--- src/rtl/serial_add_pkg.sv ---
// Shared definitions for the bit-serial adder controller.
// Latency: n/a (constants and a width helper only).
// Backpressure: n/a.
package serial_add_pkg;

    // FSM state encoding; value 3 is unused and treated as illegal.
    localparam int ST_W = 2;
    localparam logic [ST_W-1:0] ST_IDLE = 2'd0;
    localparam logic [ST_W-1:0] ST_RUN  = 2'd1;
    localparam logic [ST_W-1:0] ST_DONE = 2'd2;

    // Bit counter width: enough to hold WIDTH-1, never narrower than one bit.
    function automatic int cnt_width(input int width);
        return (width <= 1) ? 1 : $clog2(width);
    endfunction

endpackage

--- src/rtl/full_adder.sv ---
// One-bit full adder built from gate primitives.
// Latency: purely combinational.
// Backpressure: none.
// Ports: a, b, cin -> z (sum bit), cout (carry out).
module full_adder (
    input  logic a,
    input  logic b,
    input  logic cin,
    output logic z,
    output logic cout
);

    logic ab_x;
    logic ab_a;
    logic cx_a;

    xor u_x1 (ab_x, a, b);
    xor u_x2 (z, ab_x, cin);
    and u_a1 (ab_a, a, b);
    and u_a2 (cx_a, ab_x, cin);
    or  u_o1 (cout, ab_a, cx_a);

endmodule

--- src/rtl/serial_add_ctrl.sv ---
// Bit-serial adder: one full adder reused LSB first over WIDTH bits with a registered carry.
// Latency: start accepted at edge 0 -> busy cycles 1..WIDTH, done pulse in cycle WIDTH+1.
// Backpressure: start is only accepted while ready=1; requests at any other time are dropped.
// Ports: clk, reset (sync, active-high), start/a/b/cin in; ready, busy, done, sum, cout out.
module serial_add_ctrl
    import serial_add_pkg::*;
#(
    parameter int WIDTH = 8
) (
    input  logic             clk,
    input  logic             reset,
    input  logic             start,
    input  logic [WIDTH-1:0] a,
    input  logic [WIDTH-1:0] b,
    input  logic             cin,
    output logic             ready,
    output logic             busy,
    output logic             done,
    output logic [WIDTH-1:0] sum,
    output logic             cout
);

    localparam int CNT_W = cnt_width(WIDTH);
    localparam logic [CNT_W-1:0] CNT_LAST = CNT_W'(WIDTH - 1);

    logic [ST_W-1:0]  state;
    logic [ST_W-1:0]  state_nx;
    logic [WIDTH-1:0] a_sh;
    logic [WIDTH-1:0] b_sh;
    logic [WIDTH-1:0] sum_sh;
    logic [WIDTH-1:0] sum_nx;
    logic [CNT_W-1:0] cnt;
    logic             carry;
    logic             fa_z;
    logic             fa_cout;
    logic             last_bit;

    full_adder u_fa (
        .a    (a_sh[0]),
        .b    (b_sh[0]),
        .cin  (carry),
        .z    (fa_z),
        .cout (fa_cout)
    );

    assign last_bit = (cnt == CNT_LAST);

    // New sum bit enters at the MSB; after WIDTH shifts bit 0 holds the LSB.
    // Written as shift-then-overwrite so WIDTH=1 needs no special slice.
    always_comb begin
        sum_nx            = sum_sh >> 1;
        sum_nx[WIDTH-1]   = fa_z;
    end

    // Next-state logic; the illegal encoding falls back to IDLE.
    always_comb begin
        state_nx = state;
        case (state)
            ST_IDLE: if (start)    state_nx = ST_RUN;
            ST_RUN:  if (last_bit) state_nx = ST_DONE;
            ST_DONE:               state_nx = ST_IDLE;
            default:               state_nx = ST_IDLE;
        endcase
    end

    always_ff @(posedge clk) begin
        if (reset) state <= ST_IDLE;
        else       state <= state_nx;
    end

    always_ff @(posedge clk) begin
        if (reset) begin
            a_sh   <= '0;
            b_sh   <= '0;
            sum_sh <= '0;
            cnt    <= '0;
            carry  <= 1'b0;
            sum    <= '0;
            cout   <= 1'b0;
        end else begin
            case (state)
                ST_IDLE: begin
                    if (start) begin
                        a_sh   <= a;
                        b_sh   <= b;
                        carry  <= cin;
                        cnt    <= '0;
                        sum_sh <= '0;
                    end
                end
                ST_RUN: begin
                    sum_sh <= sum_nx;
                    a_sh   <= a_sh >> 1;
                    b_sh   <= b_sh >> 1;
                    carry  <= fa_cout;
                    cnt    <= cnt + CNT_W'(1);
                    if (last_bit) begin
                        sum  <= sum_nx;
                        cout <= fa_cout;
                    end
                end
                default: ;
            endcase
        end
    end

    // Status flags come from the state register only.
    assign ready = (state == ST_IDLE);
    assign busy  = (state == ST_RUN);
    assign done  = (state == ST_DONE);

endmodule

--- config.mk ---
export PLATFORM = ihp-sg13g2
export DESIGN_NAME = serial_add_ctrl
export DESIGN_NICKNAME = d
export VERILOG_FILES = /design/src/rtl/serial_add_pkg.sv /design/src/rtl/full_adder.sv /design/src/rtl/serial_add_ctrl.sv
export SDC_FILE = /design/constraint.sdc
export NUM_CORES = 1
export LEC_CHECK = 0
export BUFFER_PORTS_ARGS = -buffer_cell sg13g2_buf_2
export CAP_MARGIN = 10
export CORE_AREA = 18 18 112 115
export CTS_CLUSTER_SIZE = 4
export DETAILED_ROUTE_END_ITERATION = 12
export DIE_AREA = 0 0 130 133
export PLACE_DENSITY_LB_ADDON = 0.12
export RECOVER_POWER = 100
export SLEW_MARGIN = 0
export SYNTH_ARGS = -nofsm -noshare
export SYNTH_HDL_FRONTEND = slang
export SYNTH_SLANG_ARGS = --single-unit
--- constraint.sdc ---
create_clock -name clk -period 1 [get_ports clk]
set_input_delay 0.1 -clock clk [delete_from_list [all_inputs] [get_ports clk]]
set_output_delay 0.1 -clock clk [all_outputs]
set_load 0.03 [all_outputs]
==> qor.txt, run 1 <==
clock group share of total power = 0.222
largest net degree at the start of global routing = 9
fmax = 1060 MHz
peak supply drop = 6.41 mV
Yosys cell types = 24
main flop type after synthesis = dfrbpq_1
num rows = 25
Post-CTS Hold Fix Bufs = 0
CTS buffer count = 9
H-tree depth = 3
sequential group share of total power = 0.695
Syn Area/Cell = 17.5 um^2
CTS clock-pin slew for the worst setup and hold paths = 0.04 ns
DIE AREA = 17300 um^2
Post-Syn Instances = 195
Commonest cells post-synth = 49 x nor2_1, 38 x dfrbpq_1, 19 x nand2_1, 16 x nor3_1, 15 x mux2_1
mux share of post-synthesis cell area = 0.0799
post-synthesis register bit count = 38
drt total wl = 5810 um
Yosys top cell area share = 0.547
max cap viols = 0
Area growth syn-to-layout = 21.9%
switching power = 511 uW
area post-placement = 3990 um^2
Root Buffer Master = buf_4
crit path DAT = 0.84 ns
yosys warns = 1
Antenna Cells = 0
antenna violations before repair = 0
CP startpoint = state[1]$_SDFFE_PP0P_
Starting DRT DRC Count = 66
Internal Power = 2.59 mW
Sw Ratio = 0.165
fraction of layout cells with a size suffix above 1 = 0.175
Hold Crit Class = in -> reg
routability congestion estimate = 0.468
Area contributors post-synth = dfrbpq_1 55%, nor2_1 10%, mux2_1 8.0%
worst-path maximum fanout = 6
Core Area = 8850 um^2
Die Y = 133 um
Hold Startpoint = reset
CTS Buffer Depth = 2
max-fanout violation count = 0
cell with the most instances after synthesis = nor2_1
period utilization = 0.943
IO buf count = 31
Antenna Nets Post-Route = 0
RSZ-0062 raised after global routing = yes
crit path launch type = register
I/O pin count = 32
Post-Synthesis Cell Area = 3410 um^2
status = finished clean
pins over their slew limit = 0
Well Taps = 0
worst slew pin tran = 0.157 ns
sequential cell area fraction in the yosys report = 0.547
Crit Reg-Reg Startpoint = state[0]$_SDFFE_PP0P_
WS Path Type = reg -> out
PwrDens = 746 nW/um^2
grt ovf = 0
placed insts = 274
Lkg Pwr = 306 nW
die width = 130 um
final hold viol count = 0
CP required = 0.90 ns
CTS tree = built
final clock skew = 0.00464 ns
dominant cell type by area after synthesis = dfrbpq_1
xor/xnor cell area share of the yosys netlist = 0.00853
# fillers = 554
Finished Layout Cells = 285
drt pass-1 iters = 4
Logic pwr share = 0.083
Clock Latency Late Sink = 0.23 ns
overall routing resource usage = 0.0499
Crit. End Element = output pin
nets@finish = 305
main combinational cell family by area after synthesis = simple AND/OR/NAND/NOR gates
first-pass GRT wire length = 9380 um
Via density = 5.04
Routed WL per cell = 20.4 um
Compound-Gate Fraction of Synth Area = 0.0723
# DRC = 0
total power = 3.10 mW
post-layout min period = 0.943 ns
number of setup buffers added after CTS = 0
design area = 4150 um^2
vias in the first global route = 1548
post_cts resized = 5
Final setup viols = 0
initial core utilization = 0.385
max_slew headroom = 0.937
Clock Sinks = 38
hpwl dp = 4410 um
Vias = 1436
simple-gate share of the synthesized area = 0.229
==> layer usage <==
layer   track usage  wire (um)  vias up
Metal2        0.133       3380      616
Metal1            -          -      820
Metal4            0          0        0
Metal5            0          0        -
Metal3       0.0746       2430        0
==> cell usage in the layout (no fill, tap or decap) <==
cell      netlist  final
a21oi_1        11     11
a22oi_1        11     11
and2_1          1      1
buf_1           4     20
buf_2           2     30
buf_4           4     12
buf_8           3      2
dfrbpq_1       38     37
dfrbpq_2        0      1
inv_1           3      5
inv_8           1      1
mux2_1         15     15
nand2_1        19     19
nand2b_1        2      2
nand2b_2        1      1
nand3_1         1      1
nand4_1         1      1
nor2_1         49     49
nor2b_1         4      4
nor3_1         16     16
nor3_2          2      2
o21ai_1         3      3
or2_2           0      1
tiehi           1     38
xnor2_1         2      2
==> registers in the layout, summed over array words and instances (netlist names) <==
register,cells
sum_sh,7
b_sh,8
cout,1
state,2
carry,1
cnt,3
sum,8
a_sh,8
==> cells by family (layout without fill, tap and decap cells) <==
kind of cell           Yosys count  count (layout)
AND/OR/NAND/NOR                 97              97
XOR/XNOR                         2               2
multiplexers                    15              15
flip-flops                      38              38
buffers and inverters           17              70
other                            1              38
AO/OA/AOI/OAI                   25              25
==> final timing paths <==
kind / cells past startpoint / slack (ns) / end
setup / recovery: 4 / 0.06 / done
setup reg to reg: 6 / 0.08 / a_sh[2]$_SDFFE_PP0P_
hold reg to reg: 2 / 0.29 / sum[0]$_SDFFE_PP0P_
hold / removal: 2 / 0.06 / b_sh[6]$_SDFFE_PP0P_
==> worst max-delay path, stage by stage, from the launching register on <==
cell and delay (ns):
dfrbpq_1 0.19, buf_2 0.11, buf_2 0.10, nor2b_1 0.10, buf_2 0.12
==> layout make-up <==
class,count,area (um^2),share of cell area
multi-input cells,139,1330,0.320
clock buffers,9,131,0.0315
clock inverters,2,10.9,0.00262
flip-flops and latches,38,1860,0.449
repair buffers,55,508,0.122
tie cells,38,276,0.0664
inverters,4,34.5,0.00830
==> power groups by stage <==
stage               Sequential (mW)  Combinational, mW  Clock, mW
floorplan                      2.17              0.188          0
global placement               2.18              0.250          0
detailed placement             2.18              0.249          0
CTS                            2.15              0.257      0.724
global route                   2.16              0.288      0.785
finish                         2.15              0.256      0.688
==> through the flow <==
step	worst slack, ns	TNS [ns]	hold WS (ns)	util
final	0.0574	0	0.0583	0.469
after global routing	-0.0139	-0.0139	0.0545	0.469
after CTS	0.0127	0	0.0535	0.470
after detailed placement	0.0236	0	0.288	0.451
after global placement	0.0431	0	0.283	0.451
after floorplan	0.0543	0	0.274	-
Note: power is estimated with default switching activity, not from simulation.
==> inputs of run 2 (changes only) <==
--- a/config.mk
+++ b/config.mk
@@ -5,12 +5,13 @@
 export SDC_FILE = /design/constraint.sdc
 export NUM_CORES = 1
 export LEC_CHECK = 0
+export ABC_AREA = 1
 export BUFFER_PORTS_ARGS = -buffer_cell sg13g2_buf_2
 export CAP_MARGIN = 10
-export CORE_AREA = 18 18 112 115
+export CORE_AREA = 18 18 109 112
 export CTS_CLUSTER_SIZE = 4
 export DETAILED_ROUTE_END_ITERATION = 12
-export DIE_AREA = 0 0 130 133
+export DIE_AREA = 0 0 127 130
 export PLACE_DENSITY_LB_ADDON = 0.12
 export RECOVER_POWER = 100
 export SLEW_MARGIN = 0
==> qor.txt, run 2 <==
status = finished clean
drt total wl = 5350 um
GR Util Metal2 = 0.112
CTS buffer count = 9
Metal3 WL = 2490 um
Metal4 wire len = 42 um
crit path launch type = register
slowest cell on the critical path = dfrbpq_1
sequential cell area fraction in the yosys report = 0.578
busiest grt layer = Metal2
I/O pin count = 32
Yosys top cell area share = 0.578
Post-Synthesis Cell Area = 3220 um^2
initial core utilization = 0.391
Via density = 5.03
DIE AREA = 16500 um^2
Core Area = 8230 um^2
worst-path cell chain = inv_2 -> nand2_2 -> buf_4 -> buf_2 -> buf_2 -> nor2b_1 -> a21oi_1 -> a21oi_1
Die Y = 130 um
pins over their slew limit = 0
Antenna Nets Post-Route = 0
Final Hold Slack = 0.0239 ns
setup_tns = 0 ns
R2R depth = 8
total power = 3.06 mW
placed insts = 273
most frequent cells in the layout = 38 x tiehi, 37 x dfrbpq_1, 32 x a21oi_1
xor/xnor cell area share of the yosys netlist = 0.00451
post-layout min period = 0.925 ns
Area growth syn-to-layout = 25.8%
final clock skew = 0.00705 ns
nets@finish = 306
overall routing resource usage = 0.0483
Hold Startpoint = reset
max-fanout violation count = 0
WS Path Type = reg -> reg
hpwl dp = 4150 um
Starting DRT DRC Count = 65
mux share of post-synthesis cell area = 0
Place WS = 0.0271 ns
vias in the first global route = 1497
antenna violations before repair = 0
yosys warns = 1
drt pass-1 iters = 4
main combinational cell family by area after synthesis = compound AO/OA/AOI/OAI gates
Hold Crit Class = in -> reg
Crit. End Element = register
post-layout util = 0.492
Hold Path Stages = 2
Clock Latency Late Sink = 0.22 ns
Post-CTS Hold Fix Bufs = 0
RSZ-0062 raised after global routing = yes
CTS clock-pin slew for the worst setup and hold paths = 0.04 ns
Final setup viols = 0
H-tree depth = 3
Clock Sinks = 38
Metal4 Track Usage GR = 0
post-synthesis register bit count = 38
leading cell type in the layout, fill and taps excluded = tiehi
Hold Path End = sum_sh[1]$_SDFFE_PP0P_
Post-Syn Instances = 189
Bufs and invs on worst path = 4
Setup WS post-layout = 0.0754 ns
delay-heaviest family, CP = buffers and inverters
Antenna Cells = 0
CTS tree = built
grt ovf = 0
Commonest cells post-synth = 38 x dfrbpq_1, 32 x a21oi_1, 27 x o21ai_1, 17 x inv_1, 14 x nor2b_1
first-pass GRT wire length = 8670 um
CP required = 1.10 ns
max_slew headroom = 0.933
CTS Buffer Depth = 2
max cap viols = 0
Worst R2R Setup Slack = 0.08 ns
Compound-Gate Fraction of Synth Area = 0.234
Crit Reg-Reg Startpoint = state[1]$_SDFFE_PP0P_
crit path DAT = 1.02 ns
final hold viol count = 0
worst-path maximum fanout = 6
fraction of layout cells with a size suffix above 1 = 0.189
Lkg Pwr = 275 nW
Routed WL per cell = 18.7 um
IO buf count = 31
Yosys cell types = 21
Syn Area/Cell = 17.0 um^2
Area contributors post-synth = dfrbpq_1 58%, a21oi_1 9.0%, o21ai_1 7.6%
largest net degree at the start of global routing = 9
die width = 127 um
peak supply drop = 7.26 mV
R2R Path End = b_sh[2]$_SDFFE_PP0P_
fmax = 1080 MHz
period utilization = 0.925
largest registers = a_sh (8), b_sh (8), sum (8)
Root Buffer Master = buf_4
dominant cell type by area after synthesis = dfrbpq_1
cell with the most instances after synthesis = dfrbpq_1
simple-gate share of the synthesized area = 0.114
PwrDens = 756 nW/um^2
Finished Layout Cells = 286
wl on Metal2 = 2820 um
design area = 4050 um^2
routability congestion estimate = 0.469
main flop type after synthesis = dfrbpq_1
worst slew pin tran = 0.168 ns
# DRC = 0
Largest stage delay, worst path = 0.19 ns
Metal3 Track Usage GR = 0.0838
area post-placement = 3870 um^2
Well Taps = 0
num rows = 24
Vias = 1440
run 2: final cells by class:
type	count	area, um^2
Clock buffer	9	131
Clock inverter	2	10.9
Fill cell	505	4180
Inverter	18	102
Multi-Input combinational cell	121	1130
Sequential cell	38	1860
Tie cell	38	276
Timing Repair Buffer	60	532
run 2: kinds of logic (layout without fill, tap and decap cells):
| family | count (synthesis) | after routing |
|---|---|---|
| AOI/OAI and AO/OA | 76 | 76 |
| xor gates and xnor gates | 1 | 1 |
| buffers and inverters | 29 | 89 |
| DFF | 38 | 38 |
| other | 1 | 38 |
| and+or+nand+nor | 44 | 44 |
run 2: what timing repair did:
| action | in CTS | in global routing |
|---|---|---|
| setup buffers | 1 | 1 |
| gates resized for setup | 4 | 8 |
| endpoints found under the setup margin | 1 | 18 |
| pin swaps | 1 | 1 |
run 2: power breakdown:
part,total (mW),switching (mW),internal (mW)
combinational,0.231,0.132,0.0991
sequential,2.15,0.0242,2.13
clock,0.676,0.340,0.335
run 2: how the worst max path moves through the flow:
stage | depth (start not counted) | end | startpoint | slack (ns)
after global routing | 8 | b_sh[2]$_SDFFE_PP0P_ | state[1]$_SDFFE_PP0P_ | -0.003
after CTS | 4 | busy | state[0]$_SDFFE_PP0P_ | 0.02
final | 8 | b_sh[2]$_SDFFE_PP0P_ | state[1]$_SDFFE_PP0P_ | 0.08
after detailed placement | 6 | a_sh[1]$_SDFFE_PP0P_ | state[0]$_SDFFE_PP0P_ | 0.03
after global placement | 5 | sum[3]$_SDFFE_PP0P_ | state[0]$_SDFFE_PP0P_ | 0.06
after floorplan | 4 | sum[0]$_SDFFE_PP0P_ | cnt[0]$_SDFFE_PP0P_ | 0.16
run 2: worst register-to-register path, stage by stage, from the launching register on:
cell	delay (ns)
dfrbpq_1	0.19
inv_2	0.04
nand2_2	0.08
buf_4	0.10
buf_2	0.10
buf_2	0.11
nor2b_1	0.06
a21oi_1	0.04
a21oi_1	0.08
run 2: metal layers:
metal,up-vias,share of wire
Metal4,0,0.0079
Metal2,606,0.53
Metal5,-,0
Metal3,8,0.47
Metal1,826,-
